**src/rtl/spaceship_laser.sv**
```systemverilog
// rtl/spaceship_laser.sv - player laser shot; optional re-fire lockout via SPACESHIP_LASER_COOLDOWN_EN
module spaceship_laser #(
    parameter logic [10:0] TOP_EDGE        = 11'd0,
    parameter logic [10:0] LASER_START_Y   = 11'd440,
    parameter logic [10:0] LASER_SPEED     = 11'd4,
    parameter logic [10:0] LASER_HEIGHT    = 11'd10,
    parameter logic [10:0] LASER_LENGTH    = 11'd3,
    parameter logic [10:0] PARK_Y          = 11'd2000,
`ifdef SPACESHIP_LASER_COOLDOWN_EN
    parameter logic [5:0]  COOLDOWN_FRAMES = 6'd20,
`endif
    parameter logic [7:0]  COLOR_LASER     = 8'b11111111
) (
    input  logic        clk,
    input  logic        rst,
    input  logic        restart,
    input  logic [1:0]  mode,
    input  logic [9:0]  xCoord,
    input  logic [9:0]  yCoord,
    input  logic        fire,
    input  logic [10:0] spaceship_xCoord,
    input  logic        target_hit,
    output logic [10:0] laser_xCoord,
    output logic [10:0] laser_yCoord,
    output logic        laser_active,
    output logic        shot_fired,
    output logic        laser_hit,
    output logic        is_laser,
    output logic [7:0]  rgb
);

    localparam logic [1:0] S_IDLE = 2'd0;
    localparam logic [1:0] S_FLY  = 2'd1;
    localparam logic [1:0] S_END  = 2'd2;
`ifdef SPACESHIP_LASER_COOLDOWN_EN
    localparam logic [1:0] S_COOL = 2'd3;
`endif

    // Retire threshold compared directly against y so the decrement never wraps.
    localparam logic [10:0] TOP_LIMIT = TOP_EDGE + LASER_SPEED + (LASER_HEIGHT >> 1);

    logic [1:0]  state;
    logic        fire_q;
    logic        fire_pending;
    logic        frame;
    logic        clear;
    logic        fire_edge;
    logic [10:0] px;
    logic [10:0] py;
    logic [10:0] dx;
    logic [10:0] dy;
`ifdef SPACESHIP_LASER_COOLDOWN_EN
    logic [5:0]  cool_cnt;
`endif

    assign frame        = (xCoord == 10'd0) && (yCoord == 10'd0);
    assign clear        = rst || restart || (mode != 2'd2);
    assign fire_edge    = fire && !fire_q;
    assign laser_active = (state == S_FLY);

    // Fire button history for rising-edge detection.
    always_ff @(posedge clk) begin
        if (clear) fire_q <= 1'b0;
        else       fire_q <= fire;
    end

    // Shot state machine: launch, per-frame climb, retire on hit or top exit.
    always_ff @(posedge clk) begin
        if (clear) begin
            state        <= S_IDLE;
            fire_pending <= 1'b0;
            laser_xCoord <= 11'd0;
            laser_yCoord <= PARK_Y;
            shot_fired   <= 1'b0;
            laser_hit    <= 1'b0;
`ifdef SPACESHIP_LASER_COOLDOWN_EN
            cool_cnt     <= 6'd0;
`endif
        end else begin
            shot_fired <= 1'b0;
            laser_hit  <= 1'b0;
            case (state)
                S_IDLE: begin
                    if (frame && fire_pending) begin
                        laser_xCoord <= spaceship_xCoord;
                        laser_yCoord <= LASER_START_Y;
                        fire_pending <= 1'b0;
                        shot_fired   <= 1'b1;
                        state        <= S_FLY;
                    end else if (fire_edge) begin
                        fire_pending <= 1'b1;
                    end
                end
                S_FLY: begin
                    if (frame) begin
                        if (target_hit) begin
                            laser_hit    <= 1'b1;
                            laser_yCoord <= PARK_Y;
                            state        <= S_END;
                        end else if (laser_yCoord < TOP_LIMIT) begin
                            laser_yCoord <= PARK_Y;
                            state        <= S_END;
                        end else begin
                            laser_yCoord <= laser_yCoord - LASER_SPEED;
                        end
                    end
                end
`ifdef SPACESHIP_LASER_COOLDOWN_EN
                S_END: begin
                    cool_cnt <= 6'd0;
                    state    <= S_COOL;
                end
                S_COOL: begin
                    if (frame) begin
                        if (cool_cnt == COOLDOWN_FRAMES - 6'd1) state <= S_IDLE;
                        else                                    cool_cnt <= cool_cnt + 6'd1;
                    end
                end
`endif
                default: state <= S_IDLE;
            endcase
        end
    end

    // Pixel membership test against the laser box, 11-bit unsigned distances.
    always_comb begin
        px       = {1'b0, xCoord};
        py       = {1'b0, yCoord};
        dx       = (px >= laser_xCoord) ? (px - laser_xCoord) : (laser_xCoord - px);
        dy       = (py >= laser_yCoord) ? (py - laser_yCoord) : (laser_yCoord - py);
        is_laser = laser_active && (dx <= (LASER_LENGTH >> 1)) && (dy <= (LASER_HEIGHT >> 1));
        rgb      = is_laser ? COLOR_LASER : 8'd0;
    end

endmodule

```
**config.mk**
```make
export PLATFORM = ihp-sg13g2
export DESIGN_NAME = spaceship_laser
export DESIGN_NICKNAME = d
export VERILOG_FILES = /design/src/rtl/spaceship_laser.sv
export SDC_FILE = /design/constraint.sdc
export NUM_CORES = 1
export LEC_CHECK = 0
export ABC_CLOCK_PERIOD_IN_PS = 2200
export BUFFER_PORTS_ARGS = -buffer_cell sg13g2_buf_2
export CORE_UTILIZATION = 52
export CTS_CLUSTER_DIAMETER = 100
export DETAILED_ROUTE_END_ITERATION = 10
export PLACE_DENSITY = 0.79
export SLEW_MARGIN = 5
export SYNTH_ARGS = -nofsm -noshare
export SYNTH_HDL_FRONTEND = slang
export SYNTH_SLANG_ARGS = --single-unit
```
**constraint.sdc**
```tcl
create_clock -name clk -period 2.2 [get_ports clk]
set_input_delay 0.33 -clock clk [delete_from_list [all_inputs] [get_ports clk]]
set_output_delay 0.33 -clock clk [all_outputs]
set_load 0.03 [all_outputs]
```
Word level (Yosys, flattened, before mapping)
Index checks and enable logic that the tools add are counted.
- bits in registers: 28
- input bits: 38
- add/subtract/negate cells: 5
- order comparisons: 5
- equal/unequal tests: 5
- muxes and demuxes: 17
- bitwise logic cells: 3
- reduce and logical (&&, ||, !) cells: 19
- operators with widths (cell ; count):
    11-bit 2-to-1 mux ; 6
    10-bit by 11-bit greater-or-equal comparator with 1-bit output ; 2
    11-bit one-hot mux with 2 select lines ; 1
    10-bit by 11-bit subtractor with 11-bit output ; 2
    11-bit by 10-bit subtractor with 11-bit output ; 2
    10-bit logical NOT ; 2
    11-bit by 1-bit less-or-equal comparator with 1-bit output (second input constant) ; 1
    11-bit by 3-bit less-or-equal comparator with 1-bit output (second input constant) ; 1
    11-bit by 4-bit < comparator with 1-bit output (second input constant) ; 1
    11-bit by 3-bit subtractor with 11-bit output (second input constant) ; 1
    2-bit 2-to-1 mux ; 4
    8-bit 2-to-1 mux ; 1
    3-bit AND reduction ; 2
    1-bit logical AND ; 5
    1-bit 2-to-1 mux ; 4
    2-bit != test (second input constant) ; 2
    2-bit one-hot mux with 2 select lines ; 1
    2-bit AND reduction ; 2
    2-bit nonzero test ; 2
    3-bit by 2-bit != test with 1-bit output (second input constant) ; 1
    1-bit NOT ; 3
    3-bit OR reduction ; 1
    2-bit by 1-bit == test with 1-bit output (second input constant) ; 1
    2-bit logical NOT ; 1
    other kinds (4) ; 5

Depth between registers and ports, before layout
Gate-level depths: netlist of run 1.
- word-level depth: 6
- gate-level depth with buffers: 15
- depth with buffers taken out: 11

Worst setup path before layout of run 1
Ideal clock, no wire load.
- path kind: input-to-output
- start: in xCoord[3]
- end: out rgb[0]
- arrival: 2.340 ns
- path slack: -0.470 ns
- stages: 14
- path buffers: 3
- cell sequence: buf_8 > xnor2_1 > and4_1 > o21ai_1 > a21o_1 > a21oi_2 > buf_8 > mux2_2 > a21o_1 > nor4_1 > and4_1 > nand4_1 > a21oi_1 > buf_1
- word-level cells in the longest chain between the ends: 6
- elaborated cells between the ends (all ways): 8
- RTL lines (what ; RTL line ; source):
    start, declared ; 18 ; input logic [9:0] xCoord,
    11-bit by 10-bit subtractor with 11-bit output, or another cell as far along ; 129 ; dx = (px >= laser_xCoord) ? (px - laser_xCoord) : (laser_xCoord - px);
    11-bit 2-to-1 mux (*) ; 129 ;
    11-bit by 1-bit less-or-equal comparator with 1-bit output (*) ; 131 ; is_laser = laser_active && (dx <= (LASER_LENGTH >> 1)) && (dy <= (LASER_HEIGHT >> 1));
    1-bit logical AND (*) (2 in a row) ; 131 ;
    net is_laser ; 28 ; output logic is_laser,
    8-bit 2-to-1 mux (*) ; 132 ; rgb = is_laser ? COLOR_LASER : 8'd0;
    end, declared ; 29 ; output logic [7:0] rgb
Mark *: on every way through the listed nets, which the timed path passes. The rest lies on a longest branch.

Worst setup path after layout of run 1
- start: reg laser_xCoord[5]
- end: out rgb[6]
- word-level cells in the longest chain between the ends: 6
- elaborated cells between the ends (all ways): 8
- RTL lines (what ; RTL line ; source):
    start, declared ; 23 ; output logic [10:0] laser_xCoord,
    start signal, assigned ; 85 ; laser_xCoord <= spaceship_xCoord;
    11-bit by 10-bit subtractor with 11-bit output, or another cell as far along ; 129 ;
    11-bit 2-to-1 mux (*) ; 129 ;
    11-bit by 1-bit less-or-equal comparator with 1-bit output (*) ; 131 ;
    1-bit logical AND (*) (2 in a row) ; 131 ;
    8-bit 2-to-1 mux (*) ; 132 ;
Mark *: on every way between the ends. The rest lies on a longest branch, timed or not.

==> report_table.html, run 1 <==
<table>
<tr><th>Metric</th><th>Value</th></tr>
<tr><th colspan="2">Floorplan</th></tr>
<tr><td>Horiz. Die Dim</td><td>135 um</td></tr>
<tr><td>Cell row count</td><td>26</td></tr>
<tr><td>Die outline height</td><td>135 um</td></tr>
<tr><td>Core Box Area</td><td>0.00977 mm2</td></tr>
<tr><td>Num ports</td><td>72</td></tr>
<tr><td>Tap cell count</td><td>0</td></tr>
<tr><td>Starting utilization of the core area</td><td>0.530</td></tr>
<tr><td>Die area</td><td>0.0182 mm2</td></tr>
<tr><th colspan="2">Timing</th></tr>
<tr><td>Fmax</td><td>368 MHz</td></tr>
<tr><td>Number of max-slew violations in the final report</td><td>0</td></tr>
<tr><td>Max-fanout violation count</td><td>0</td></tr>
<tr><td>Final Worst Setup Slack</td><td>-516 ps</td></tr>
<tr><td>Worst-case hold slack</td><td>291 ps</td></tr>
<tr><td>Setup skew after layout</td><td>4.24 ps</td></tr>
<tr><td>Number of hold violations in the final report</td><td>0</td></tr>
<tr><td>Setup-violating endpoint count in the final report</td><td>9</td></tr>
<tr><td>Final period demand of the worst path</td><td>2720 ps</td></tr>
<tr><td>Period utilization</td><td>1.23</td></tr>
<tr><td>Worst rel slew slack</td><td>0.850</td></tr>
<tr><td>Tightest Pin Transition</td><td>376 ps</td></tr>
<tr><td>Setup repair after global routing missed its margin</td><td>yes</td></tr>
<tr><th colspan="2">Clocking</th></tr>
<tr><td>Clock insertion delay at the later pin of the skew report</td><td>190 ps</td></tr>
<tr><td>Num Clock Sinks</td><td>26</td></tr>
<tr><td>Number of hold-repair buffers added at the cts stage</td><td>0</td></tr>
<tr><td>Clock slew at the register clock pins of the worst setup and hold paths</td><td>50 ps</td></tr>
<tr><td>Clock Tree Buf Depth</td><td>2</td></tr>
<tr><td>TritonCTS clock tree</td><td>built</td></tr>
<tr><td>Root buffer selected by CTS</td><td>sg13g2_buf_4</td></tr>
<tr><td>CTS H-tree lvls</td><td>2</td></tr>
<tr><td>Cts bufs inserted</td><td>5</td></tr>
<tr><th colspan="2">Placed design</th></tr>
<tr><td>Place WS</td><td>-395 ps</td></tr>
<tr><td>Placed cell count</td><td>622</td></tr>
<tr><td>Dpl cell area</td><td>0.00664 mm2</td></tr>
<tr><td># port buffers</td><td>69</td></tr>
<tr><td>Half-perimeter wire length after detailed placement</td><td>11.0 mm</td></tr>
<tr><td>Placer congestion estimate</td><td>0.513</td></tr>
<tr><th colspan="2">Critical path</th></tr>
<tr><td>Slowest cell delay on critical path</td><td>210 ps</td></tr>
<tr><td>Start point of the critical path</td><td>laser_xCoord[5]$_SDFFE_PP0P_</td></tr>
<tr><td>Data required time at the worst endpoint</td><td>1870 ps</td></tr>
<tr><td>Crit Path Max Fanout</td><td>8</td></tr>
<tr><td>Arrival time at the worst endpoint</td><td>2390 ps</td></tr>
<tr><td>Library cell appearing most often on the critical path</td><td>sg13g2_buf_8</td></tr>
<tr><td>Reg-to-reg critical path startpoint</td><td>laser_yCoord[8]$_SDFFE_PP1P_</td></tr>
<tr><td>Crit start category</td><td>register</td></tr>
<tr><td>Cell Chain, Critical Path</td><td>xnor2_1 &gt; buf_1 &gt; and4_1 &gt; o21ai_1 &gt; a21o_1 &gt; a21oi_2 &gt; buf_8 &gt; mux2_2 &gt; xor2_1 &gt; nor4_2 &gt; and4_1 &gt; nand4_1 &gt; a21oi_2 &gt; buf_8 &gt; buf_8</td></tr>
<tr><td>Worst path top cell family by delay</td><td>simple AND/OR/NAND/NOR gates</td></tr>
<tr><td>Count of buffer and inverter cells on the critical path</td><td>4</td></tr>
<tr><td>Library cell contributing the largest single delay on the critical path</td><td>sg13g2_dfrbpq_2</td></tr>
<tr><td>Startpoint-to-endpoint class of the critical path</td><td>reg2out</td></tr>
<tr><td>Type of destination of the critical path</td><td>output pin</td></tr>
<tr><th colspan="2">Logic synthesis</th></tr>
<tr><td>Syn Inst Count</td><td>422</td></tr>
<tr><td>Sequential fraction of the synthesis area</td><td>0.246</td></tr>
<tr><td>Prevailing post-synth register cell</td><td>sg13g2_dfrbpq_1</td></tr>
<tr><td>Synthesized area</td><td>0.00518 mm2</td></tr>
<tr><td>Top cell type by total area after synthesis</td><td>sg13g2_dfrbpq_1</td></tr>
<tr><td>Synthesis-stage register bit count</td><td>26</td></tr>
<tr><td>Distinct cell type count of the synthesized netlist</td><td>38</td></tr>
<tr><td>Post-synth top area share</td><td>0.246</td></tr>
<tr><td>Cell types with the highest counts after synthesis</td><td>sg13g2_nand2_1, sg13g2_nor2_1, sg13g2_a21oi_1</td></tr>
<tr><td>Yosys warning count</td><td>1</td></tr>
<tr><td>Top cells by area in the synthesized netlist</td><td>sg13g2_dfrbpq_1, sg13g2_nand2_1, sg13g2_a21oi_1</td></tr>
<tr><td>Most common cell in the synthesized netlist</td><td>sg13g2_nand2_1</td></tr>
<tr><td>Mean instance size in the synthesized netlist</td><td>12.3 um2</td></tr>
<tr><th colspan="2">Layout</th></tr>
<tr><td>Total area of sequential cells</td><td>0.00128 mm2</td></tr>
<tr><td>Area added between synthesis and finish</td><td>37.7%</td></tr>
<tr><td>Filler Cell Count</td><td>465</td></tr>
<tr><td>Final Instance Area</td><td>0.00713 mm2</td></tr>
<tr><td>Share of the core filled with cells in the final layout</td><td>0.730</td></tr>
<tr><td>Antenna diode count</td><td>0</td></tr>
<tr><td>Multi-input logic area</td><td>0.00337 mm2</td></tr>
<tr><td>Non-filler instance count after layout</td><td>652</td></tr>
<tr><td>Number of nets in the final layout</td><td>690</td></tr>
<tr><td>Share of post-route cells with drive strength above 1</td><td>0.173</td></tr>
<tr><th colspan="2">Detailed routing</th></tr>
<tr><td>DRC violation count after routing</td><td>0</td></tr>
<tr><td>Drt total wl</td><td>14.0 mm</td></tr>
<tr><td>Detail-routed net length per standard cell</td><td>21.5 um</td></tr>
<tr><td>Post-detailed-route count of antenna-violating nets</td><td>0</td></tr>
<tr><td>First-pass iteration count of the detailed router</td><td>4</td></tr>
<tr><td>Count of vias placed by the detailed router</td><td>3704</td></tr>
<tr><td>Average vias per placed instance</td><td>5.68</td></tr>
<tr><td>Detailed router's first-iteration violation count</td><td>333</td></tr>
<tr><th colspan="2">Worst hold path</th></tr>
<tr><td>Hold path startpoint</td><td>fire</td></tr>
<tr><td>Kind of path behind the tightest hold check</td><td>in2reg</td></tr>
<tr><th colspan="2">Power</th></tr>
<tr><td>Peak supply drop</td><td>5280 uV</td></tr>
<tr><td>Areal power density over the cells</td><td>139 mW/mm2</td></tr>
<tr><td>Standby leakage power</td><td>213 nW</td></tr>
<tr><th colspan="2">Global route</th></tr>
<tr><td>Largest net degree at the start of global routing</td><td>9</td></tr>
<tr><td>Global-route usage over all layers</td><td>0.105</td></tr>
<tr><td>Initial antenna violation count</td><td>0</td></tr>
<tr><td>Vias in the first global route</td><td>3629</td></tr>
<tr><td>Congestion Overflow GR</td><td>0</td></tr>
<tr><td>Wire length of the first global-routing pass</td><td>22.0 mm</td></tr>
<tr><th colspan="2">Run status</th></tr>
<tr><td>Status</td><td>finished, violations left</td></tr>
<tr><td>Violated checks</td><td>setup timing</td></tr>
<tr><th colspan="2">Flow run</th></tr>
<tr><td>Maximum Capacitance Violations</td><td>0</td></tr>
</table>
[state kept, by name, summed over array words and instances, names as in the netlist]
name          count
fire_pending      1
fire_q            1
laser_hit         1
laser_xCoord     11
laser_yCoord      9
shot_fired        1
state             2
[per-stage QoR]
stage	TNS [ps]	total power, mW
floorplan	-2460	0.735
global placement	-2260	0.790
detailed placement	-3450	0.795
CTS	-3000	0.986
global route	-5430	1.03
finish	-4600	0.993
[metal layers]
layer	vias to the layer above	part of all wire	wire length [um]	track usage
Metal5	-	0	0	0
Metal4	0	0.071	993	0.00834
Metal3	188	0.41	5740	0.152
Metal2	1637	0.52	7250	0.273
Metal1	1879	-	-	-
[final cells by class]
class                   count  share of cell area
multi-input cells         335               0.472
repair buffers            233               0.290
flip-flops and latches     26               0.180
tie cells                  28              0.0285
inverters                  23              0.0178
clock buffers               5              0.0102
clock inverters             2             0.00153
[tightest hold or removal path, delay by kind of cell]
kind	cells	cell delay (ps)
buffers and inverters	2	90
AND/OR/NAND/NOR	1	30
[power by group]
part           switching [mW]  internal, mW
Combinational          0.0956        0.0883
Sequential           0.000243         0.622
Clock                   0.100        0.0868
[layout by cell type (no fill, tap or decap), drive strengths merged]
cell type	count
nor2	35
mux2	10
or4	2
a221oi	12
or2	6
nor4	6
tiehi	26
xor2	10
dfrbpq	26
nand3	14
a21o	8
xnor2	14
nor2b	24
inv	25
a21oi	36
and3	1
nor3	12
nand2b	27
nand2	55
nand3b	7
tielo	2
and2	7
nand4	8
buf	238
a22oi	6
o21ai	30
and4	3
or3	2
[kinds of logic (layout without fill, tap and decap cells)]
group,Yosys count,in the layout,share of synthesized area
DFF,26,26,0.246
buffers and inverters,59,263,0.106
and+or+nand+nor,209,209,0.357
muxes,10,10,0.0368
xor gates and xnor gates,24,24,0.0673
other,2,28,0.00280
AOI/OAI and AO/OA,92,92,0.184
[worst paths after layout]
kind | end | slack [ps] | cells past startpoint
min | fire_q$_SDFF_PP0_ | 290 | 3
max | rgb[6] | -520 | 15
max reg2reg | laser_yCoord[2]$_SDFFE_PP0P_ | 730 | 8
min reg2reg | laser_xCoord[9]$_SDFFE_PP0P_ | 360 | 2
[what timing repair did]
item | CTS | global route
setup buffers | 22 | 3
resized for setup | 30 | 2
setup endpoints to repair | 9 | 9
pin swaps | 13 | 11
Note: power is estimated with default switching activity, not from simulation.
==> run 2: changes to the inputs <==
--- a/config.mk
+++ b/config.mk
@@ -7,10 +7,10 @@
 export LEC_CHECK = 0
 export ABC_CLOCK_PERIOD_IN_PS = 2200
 export BUFFER_PORTS_ARGS = -buffer_cell sg13g2_buf_2
-export CORE_UTILIZATION = 52
+export CORE_UTILIZATION = 40
 export CTS_CLUSTER_DIAMETER = 100
+export CTS_CLUSTER_SIZE = 7
 export DETAILED_ROUTE_END_ITERATION = 10
-export PLACE_DENSITY = 0.79
 export SLEW_MARGIN = 5
 export SYNTH_ARGS = -nofsm -noshare
 export SYNTH_HDL_FRONTEND = slang
==> run 2 against run 1 <==
The flow still finishes with violations (setup timing); sequential cell count stayed put; non-clock buffer count is 26 lower; global-route usage down 2.5 points; wire length fell by 7.5%; register-to-register slack worse by 40 ps; critical path depth down 1; final area fell by 2.7%; utilization fell by 17 points; first-iteration DRC count decreased by 44%; largest power group unchanged.
==> report_table.html, run 2 (same netlist as run 1, synthesis figures left out) <==
<table>
<tr><th>Metric</th><th>Value</th></tr>
<tr><th colspan="2">Critical path</th></tr>
<tr><td>Type of destination of the critical path</td><td>output pin</td></tr>
<tr><td>Critical path depth</td><td>14</td></tr>
<tr><td>Library cell appearing most often on the critical path</td><td>sg13g2_buf_8</td></tr>
<tr><td>Crit Path Max Fanout</td><td>8</td></tr>
<tr><td>Cell Chain, Critical Path</td><td>xnor2_1 &gt; and4_1 &gt; o21ai_1 &gt; a21o_1 &gt; a21oi_2 &gt; buf_8 &gt; mux2_2 &gt; a21o_1 &gt; nor4_2 &gt; and4_1 &gt; nand4_1 &gt; a21oi_2 &gt; buf_8 &gt; buf_8</td></tr>
<tr><td>Worst path top cell family by delay</td><td>simple AND/OR/NAND/NOR gates</td></tr>
<tr><td>Count of buffer and inverter cells on the critical path</td><td>3</td></tr>
<tr><td>R2R depth</td><td>8</td></tr>
<tr><td>Data required time at the worst endpoint</td><td>1870 ps</td></tr>
<tr><td>Arrival time at the worst endpoint</td><td>2200 ps</td></tr>
<tr><td>Startpoint-to-endpoint class of the critical path</td><td>reg2out</td></tr>
<tr><td>Crit start category</td><td>register</td></tr>
<tr><td>Library cell contributing the largest single delay on the critical path</td><td>sg13g2_dfrbpq_2</td></tr>
<tr><td>Slowest cell delay on critical path</td><td>220 ps</td></tr>
<tr><th colspan="2">Global route</th></tr>
<tr><td>Vias in the first global route</td><td>3470</td></tr>
<tr><td>Global-route usage over all layers</td><td>0.0793</td></tr>
<tr><td>Initial antenna violation count</td><td>0</td></tr>
<tr><td>Wire length of the first global-routing pass</td><td>20.4 mm</td></tr>
<tr><td>Congestion Overflow GR</td><td>0</td></tr>
<tr><td>Largest net degree at the start of global routing</td><td>9</td></tr>
<tr><th colspan="2">Detailed routing</th></tr>
<tr><td>DRC violation count after routing</td><td>0</td></tr>
<tr><td>Detailed router's first-iteration violation count</td><td>188</td></tr>
<tr><td>First-pass iteration count of the detailed router</td><td>4</td></tr>
<tr><td>Detail-routed net length per standard cell</td><td>20.6 um</td></tr>
<tr><td>Average vias per placed instance</td><td>5.42</td></tr>
<tr><td>Count of vias placed by the detailed router</td><td>3398</td></tr>
<tr><td>Post-detailed-route count of antenna-violating nets</td><td>0</td></tr>
<tr><td>Drt total wl</td><td>12.9 mm</td></tr>
<tr><th colspan="2">Layout</th></tr>
<tr><td>Flip-flop count of the largest register, all copies and words added</td><td>11</td></tr>
<tr><td>Register with the most flip-flops</td><td>laser_xCoord</td></tr>
<tr><td>Area added between synthesis and finish</td><td>34.0%</td></tr>
<tr><td>Filler Cell Count</td><td>758</td></tr>
<tr><td>Most frequent cells in the layout</td><td>sg13g2_buf_1, sg13g2_buf_2, sg13g2_nand2_1</td></tr>
<tr><td>Share of post-route cells with drive strength above 1</td><td>0.187</td></tr>
<tr><td>Biggest regs</td><td>laser_xCoord x11, laser_yCoord x9, state x2</td></tr>
<tr><td>Antenna diode count</td><td>0</td></tr>
<tr><td>Leading cell type in the layout, fill and taps excluded</td><td>sg13g2_buf_1</td></tr>
<tr><td>Share of the core filled with cells in the final layout</td><td>0.559</td></tr>
<tr><td>Number of nets in the final layout</td><td>664</td></tr>
<tr><th colspan="2">Floorplan</th></tr>
<tr><td>Die area</td><td>0.0221 mm2</td></tr>
<tr><td>Starting utilization of the core area</td><td>0.417</td></tr>
<tr><td>Num ports</td><td>72</td></tr>
<tr><td>Die outline height</td><td>149 um</td></tr>
<tr><td>Core Box Area</td><td>0.0124 mm2</td></tr>
<tr><td>Horiz. Die Dim</td><td>149 um</td></tr>
<tr><td>Tap cell count</td><td>0</td></tr>
<tr><td>Cell row count</td><td>29</td></tr>
<tr><th colspan="2">Clocking</th></tr>
<tr><td>Cts bufs inserted</td><td>5</td></tr>
<tr><td>Num Clock Sinks</td><td>26</td></tr>
<tr><td>Clock insertion delay at the later pin of the skew report</td><td>200 ps</td></tr>
<tr><td>CTS H-tree lvls</td><td>2</td></tr>
<tr><td>Root buffer selected by CTS</td><td>sg13g2_buf_4</td></tr>
<tr><td>Clock slew at the register clock pins of the worst setup and hold paths</td><td>50 ps</td></tr>
<tr><td>Number of hold-repair buffers added at the cts stage</td><td>0</td></tr>
<tr><td>Clock Tree Buf Depth</td><td>2</td></tr>
<tr><td>TritonCTS clock tree</td><td>built</td></tr>
<tr><th colspan="2">Placed design</th></tr>
<tr><td>Placer congestion estimate</td><td>0.522</td></tr>
<tr><td>Place WS</td><td>-327 ps</td></tr>
<tr><td># port buffers</td><td>69</td></tr>
<tr><td>Half-perimeter wire length after detailed placement</td><td>11.0 mm</td></tr>
<tr><th colspan="2">Power</th></tr>
<tr><td>Sequential share of power</td><td>0.627</td></tr>
<tr><td>Internal power contribution</td><td>0.798 mW</td></tr>
<tr><td>Standby leakage power</td><td>374 nW</td></tr>
<tr><td>Switching part of the total</td><td>0.196</td></tr>
<tr><td>Clock network fraction of total power</td><td>0.199</td></tr>
<tr><td>Peak supply drop</td><td>4230 uV</td></tr>
<tr><td>Switching component of the power</td><td>0.194 mW</td></tr>
<tr><td>Fraction of power consumed by combinational cells</td><td>0.175</td></tr>
<tr><td>Areal power density over the cells</td><td>143 mW/mm2</td></tr>
<tr><th colspan="2">Timing</th></tr>
<tr><td>Number of max-slew violations in the final report</td><td>0</td></tr>
<tr><td>Setup-violating endpoint count in the final report</td><td>9</td></tr>
<tr><td>Number of hold violations in the final report</td><td>0</td></tr>
<tr><td>Tightest Pin Transition</td><td>336 ps</td></tr>
<tr><td>Setup skew after layout</td><td>6.48 ps</td></tr>
<tr><td>Final period demand of the worst path</td><td>2530 ps</td></tr>
<tr><td>Period utilization</td><td>1.15</td></tr>
<tr><td>Max-fanout violation count</td><td>0</td></tr>
<tr><td>Total negative slack</td><td>-2940 ps</td></tr>
<tr><td>Fmax</td><td>395 MHz</td></tr>
<tr><td>Final Worst Setup Slack</td><td>-329 ps</td></tr>
<tr><td>Worst rel slew slack</td><td>0.866</td></tr>
<tr><td>Setup repair after global routing missed its margin</td><td>yes</td></tr>
<tr><th colspan="2">Worst hold path</th></tr>
<tr><td>Kind of path behind the tightest hold check</td><td>in2reg</td></tr>
<tr><td>Min-Delay Path Depth</td><td>3</td></tr>
<tr><th colspan="2">Run status</th></tr>
<tr><td>Violated checks</td><td>setup timing</td></tr>
<tr><td>Status</td><td>finished, violations left</td></tr>
<tr><th colspan="2">Flow run</th></tr>
<tr><td>Maximum Capacitance Violations</td><td>0</td></tr>
</table>
[run 2: worst paths after layout]
path                           startpoint                           end  slack, ps
max          laser_xCoord[3]$_SDFFE_PP0P_                        rgb[2]       -330
min                                  fire             fire_q$_SDFF_PP0_        280
max reg2reg  laser_yCoord[8]$_SDFFE_PP1P_  laser_yCoord[2]$_SDFFE_PP0P_        690
min reg2reg  laser_xCoord[9]$_SDFFE_PP0P_  laser_xCoord[9]$_SDFFE_PP0P_        360
[run 2: cell type report]
| type | count | area, um2 | area share |
|---|---|---|---|
| clock buffer | 6 | 79.8 | 0.0115 |
| timing repair buffer | 207 | 1850 | 0.267 |
| inverter | 23 | 127 | 0.0183 |
| tie | 28 | 203 | 0.0293 |
| multi-input combinational | 335 | 3380 | 0.488 |
| clock inverter | 2 | 10.9 | 0.00157 |
| sequential | 26 | 1280 | 0.185 |
[run 2: power groups by stage]
stage / Sequential (mW) / Clock, mW / Combinational [mW]
2_1_floorplan: 0.630 / 0 / 0.104
3_3_place_gp: 0.630 / 0 / 0.163
3_5_place_dp: 0.631 / 0 / 0.166
4_1_cts: 0.622 / 0.201 / 0.168
5_1_grt: 0.621 / 0.226 / 0.191
6_report: 0.622 / 0.197 / 0.173
[run 2: routing by layer]
| metal | vias to the layer above | track usage | wire, um |
|---|---|---|---|
| Metal1 | 1826 | - | - |
| Metal2 | 1509 | 0.196 | 6730 |
| Metal3 | 63 | 0.129 | 5860 |
| Metal4 | 0 | 0.000417 | 351 |
| Metal5 | - | 0 | 0 |
[run 2: repair_timing]
action / CTS / global route
pin swaps: 9 / 21
resized for setup: 23 / 8
setup endpoints to repair: 9 / 9
setup buffers: 2 / 3
[run 2: worst reg2reg max path, stage by stage, from the launching register on]
cell and delay (ps):
sg13g2_dfrbpq_1 200, sg13g2_buf_1 140, sg13g2_nor4_1 210, sg13g2_nand3b_1 130, sg13g2_o21ai_1 310, sg13g2_inv_1 110, sg13g2_nand2_1 60, sg13g2_a21oi_1 140
sg13g2_and2_1 110
[run 2: per-stage QoR]
step | total power [mW] | cells | instance area (um2) | hold WS [ps]
6_report | 0.992 | 627 | 6940 | 280
2_1_floorplan | 0.735 | 448 | 5430 | 337
3_3_place_gp | 0.794 | 614 | 6610 | 344
3_5_place_dp | 0.797 | 614 | 6610 | 350
4_1_cts | 0.991 | 624 | 6870 | 277
5_1_grt | 1.04 | 627 | 6940 | 276
==> run 3: changes to the inputs <==
--- a/config.mk
+++ b/config.mk
@@ -11,6 +11,7 @@
 export CTS_CLUSTER_DIAMETER = 100
 export CTS_CLUSTER_SIZE = 7
 export DETAILED_ROUTE_END_ITERATION = 10
+export SETUP_SLACK_MARGIN = 0.4
 export SLEW_MARGIN = 5
 export SYNTH_ARGS = -nofsm -noshare
 export SYNTH_HDL_FRONTEND = slang
==> run 3 against run 2 <==
The run still ends with setup timing unresolved; wire length rose by 0.73%; non-clock buffer count rose by 1; register-to-register slack barely moved; final area rose by 0.31%; highest routed layer unchanged.
==> report_table.html, run 3 (same netlist as run 1, synthesis figures left out) <==
<table>
<tr><th>Metric</th><th>Value</th></tr>
<tr><th colspan="2">Run status</th></tr>
<tr><td>Status</td><td>finished, violations left</td></tr>
<tr><td>Violated checks</td><td>setup timing</td></tr>
<tr><th colspan="2">Placed design</th></tr>
<tr><td>Placed cell count</td><td>614</td></tr>
<tr><td>Place WS</td><td>-327 ps</td></tr>
<tr><td># port buffers</td><td>69</td></tr>
<tr><td>Half-perimeter wire length after detailed placement</td><td>11.0 mm</td></tr>
<tr><td>Placer congestion estimate</td><td>0.522</td></tr>
<tr><th colspan="2">Floorplan</th></tr>
<tr><td>Starting utilization of the core area</td><td>0.417</td></tr>
<tr><td>Tap cell count</td><td>0</td></tr>
<tr><td>Core Box Area</td><td>0.0124 mm2</td></tr>
<tr><td>Cell row count</td><td>29</td></tr>
<tr><td>Num ports</td><td>72</td></tr>
<tr><td>Die outline height</td><td>149 um</td></tr>
<tr><td>Horiz. Die Dim</td><td>149 um</td></tr>
<tr><td>Die area</td><td>0.0221 mm2</td></tr>
<tr><th colspan="2">Clocking</th></tr>
<tr><td>Clock Tree Buf Depth</td><td>2</td></tr>
<tr><td>CTS H-tree lvls</td><td>2</td></tr>
<tr><td>Number of hold-repair buffers added at the cts stage</td><td>0</td></tr>
<tr><td>Clock insertion delay at the later pin of the skew report</td><td>200 ps</td></tr>
<tr><td>Cts bufs inserted</td><td>5</td></tr>
<tr><td>Num Clock Sinks</td><td>26</td></tr>
<tr><td>TritonCTS clock tree</td><td>built</td></tr>
<tr><td>Clock slew at the register clock pins of the worst setup and hold paths</td><td>50 ps</td></tr>
<tr><td>Root buffer selected by CTS</td><td>sg13g2_buf_4</td></tr>
<tr><th colspan="2">Global route</th></tr>
<tr><td>Wire length of the first global-routing pass</td><td>20.4 mm</td></tr>
<tr><td>Vias in the first global route</td><td>3470</td></tr>
<tr><td>Global-route usage over all layers</td><td>0.0793</td></tr>
<tr><td>Initial antenna violation count</td><td>0</td></tr>
<tr><td>Congestion Overflow GR</td><td>0</td></tr>
<tr><td>Largest net degree at the start of global routing</td><td>9</td></tr>
<tr><th colspan="2">Layout</th></tr>
<tr><td>Flip-flop count of the largest register, all copies and words added</td><td>11</td></tr>
<tr><td>Antenna diode count</td><td>0</td></tr>
<tr><td>Most frequent cells in the layout</td><td>sg13g2_buf_1, sg13g2_buf_2, sg13g2_nand2_1</td></tr>
<tr><td>Register with the most flip-flops</td><td>laser_xCoord</td></tr>
<tr><td>Number of nets in the final layout</td><td>665</td></tr>
<tr><td>Area added between synthesis and finish</td><td>34.4%</td></tr>
<tr><td>Biggest regs</td><td>laser_xCoord x11, laser_yCoord x9, state x2</td></tr>
<tr><td>Non-filler instance count after layout</td><td>628</td></tr>
<tr><td>Share of post-route cells with drive strength above 1</td><td>0.189</td></tr>
<tr><td>Leading cell type in the layout, fill and taps excluded</td><td>sg13g2_buf_1</td></tr>
<tr><th colspan="2">Power</th></tr>
<tr><td>Sequential share of power</td><td>0.627</td></tr>
<tr><td>Internal power contribution</td><td>0.798 mW</td></tr>
<tr><td>Clock network fraction of total power</td><td>0.198</td></tr>
<tr><td>Switching component of the power</td><td>0.194 mW</td></tr>
<tr><td>Standby leakage power</td><td>372 nW</td></tr>
<tr><td>Total power consumption of the routed design</td><td>0.993 mW</td></tr>
<tr><td>Areal power density over the cells</td><td>143 mW/mm2</td></tr>
<tr><td>Fraction of power consumed by combinational cells</td><td>0.176</td></tr>
<tr><td>Switching part of the total</td><td>0.196</td></tr>
<tr><td>Peak supply drop</td><td>4230 uV</td></tr>
<tr><th colspan="2">Detailed routing</th></tr>
<tr><td>Average vias per placed instance</td><td>5.44</td></tr>
<tr><td>Detailed router's first-iteration violation count</td><td>199</td></tr>
<tr><td>Detail-routed net length per standard cell</td><td>20.8 um</td></tr>
<tr><td>DRC violation count after routing</td><td>0</td></tr>
<tr><td>Drt total wl</td><td>13.0 mm</td></tr>
<tr><td>First-pass iteration count of the detailed router</td><td>4</td></tr>
<tr><td>Count of vias placed by the detailed router</td><td>3415</td></tr>
<tr><td>Post-detailed-route count of antenna-violating nets</td><td>0</td></tr>
<tr><th colspan="2">Timing</th></tr>
<tr><td>Worst rel slew slack</td><td>0.866</td></tr>
<tr><td>Final period demand of the worst path</td><td>2530 ps</td></tr>
<tr><td>Max-fanout violation count</td><td>0</td></tr>
<tr><td>Period utilization</td><td>1.15</td></tr>
<tr><td>Number of max-slew violations in the final report</td><td>0</td></tr>
<tr><td>Fmax</td><td>395 MHz</td></tr>
<tr><td>Setup-violating endpoint count in the final report</td><td>9</td></tr>
<tr><td>Setup repair after global routing missed its margin</td><td>yes</td></tr>
<tr><td>Number of hold violations in the final report</td><td>0</td></tr>
<tr><td>Tightest Pin Transition</td><td>335 ps</td></tr>
<tr><td>Setup skew after layout</td><td>4.03 ps</td></tr>
<tr><td>Final Worst Setup Slack</td><td>-330 ps</td></tr>
<tr><th colspan="2">Critical path</th></tr>
<tr><td>Crit start category</td><td>register</td></tr>
<tr><td>Start point of the critical path</td><td>laser_xCoord[5]$_SDFFE_PP0P_</td></tr>
<tr><td>R2R depth</td><td>8</td></tr>
<tr><td>Data required time at the worst endpoint</td><td>1870 ps</td></tr>
<tr><td>End point of the critical path</td><td>rgb[2]</td></tr>
<tr><td>Type of destination of the critical path</td><td>output pin</td></tr>
<tr><td>End of the worst register-to-register path</td><td>laser_yCoord[2]$_SDFFE_PP0P_</td></tr>
<tr><td>Crit Path Max Fanout</td><td>8</td></tr>
<tr><td>Worst reg2reg setup slack</td><td>700 ps</td></tr>
<tr><td>Startpoint-to-endpoint class of the critical path</td><td>reg2out</td></tr>
<tr><td>Reg-to-reg critical path startpoint</td><td>laser_yCoord[8]$_SDFFE_PP1P_</td></tr>
<tr><td>Arrival time at the worst endpoint</td><td>2200 ps</td></tr>
<tr><th colspan="2">Worst hold path</th></tr>
<tr><td>Kind of path behind the tightest hold check</td><td>in2reg</td></tr>
<tr><th colspan="2">Flow run</th></tr>
<tr><td>Maximum Capacitance Violations</td><td>0</td></tr>
</table>
[run 3: cell types whose count changed in the layout (fill, tap and decap cells not counted)]
cell and change:
sg13g2_buf_1 +1, sg13g2_nor2_1 -1, sg13g2_nor2_2 +1, sg13g2_nor4_2 +1
sg13g2_nor4_1 -1
[run 3: what timing repair did]
item                                    4_1_cts  5_1_grt
resized for setup                            23       10
endpoints found under the setup margin        9       25
gates cloned                                  0        0
pin swaps                                     9       22
setup buffers                                 2        4
[run 3: worst min-delay path by stage]
stage / start / endpoint / slack, ps / cells after the start
2_1_floorplan: fire_pending$_SDFFE_PP0P_ / fire_pending$_SDFFE_PP0P_ / 340 / 2
3_3_place_gp: laser_xCoord[9]$_SDFFE_PP0P_ / laser_xCoord[9]$_SDFFE_PP0P_ / 340 / 2
3_5_place_dp: laser_xCoord[9]$_SDFFE_PP0P_ / laser_xCoord[9]$_SDFFE_PP0P_ / 350 / 2
4_1_cts: fire / fire_q$_SDFF_PP0_ / 280 / 3
5_1_grt: fire / fire_q$_SDFF_PP0_ / 280 / 3
6_report: fire / fire_q$_SDFF_PP0_ / 280 / 3
[run 3: power groups by stage]
stage | registers [mW] | logic (mW) | clock network [mW]
global route | 0.621 | 0.192 | 0.226
global placement | 0.630 | 0.163 | 0
CTS | 0.622 | 0.168 | 0.201
floorplan | 0.630 | 0.104 | 0
finish | 0.622 | 0.174 | 0.196
detailed placement | 0.631 | 0.166 | 0
[run 3: layout make-up]
type                       count  area (um2)
fill                         757        5460
clock buffer                   6        79.8
timing repair buffer         208        1860
tie                           28         203
multi-input combinational    335        3400
clock inverter                 2        10.9
sequential                    26        1280
inverter                      23         127
[run 3: metal layers]
metal	up-vias	routed length, um	track usage
Metal1	1829	-	-
Metal2	1520	6800	0.196
Metal3	66	5910	0.129
Metal4	0	331	0.000417
Metal5	-	0	0
[run 3: through the flow]
step | area (um2) | utilization | hold slack [ps] | TNS, ps
after detailed placement | 6610 | 0.532 | 350 | -2860
after floorplan | 5430 | - | 337 | -2460
final | 6960 | 0.560 | 281 | -2950
after global routing | 6960 | 0.560 | 276 | -4190
after CTS | 6870 | 0.553 | 277 | -3080
after global placement | 6610 | 0.532 | 344 | -2370
[run 3: worst max-delay path, stage by stage (launching register included)]
cell	delay [ps]
sg13g2_dfrbpq_2	220
sg13g2_xnor2_1	130
sg13g2_and4_1	180
sg13g2_o21ai_1	70
sg13g2_a21o_1	140
sg13g2_a21oi_2	110
sg13g2_buf_8	110
sg13g2_mux2_2	180
sg13g2_a21o_1	130
sg13g2_nor4_2	130
sg13g2_and4_1	180
sg13g2_nand4_1	120
sg13g2_a21oi_2	110
sg13g2_buf_8	110
sg13g2_buf_8	80
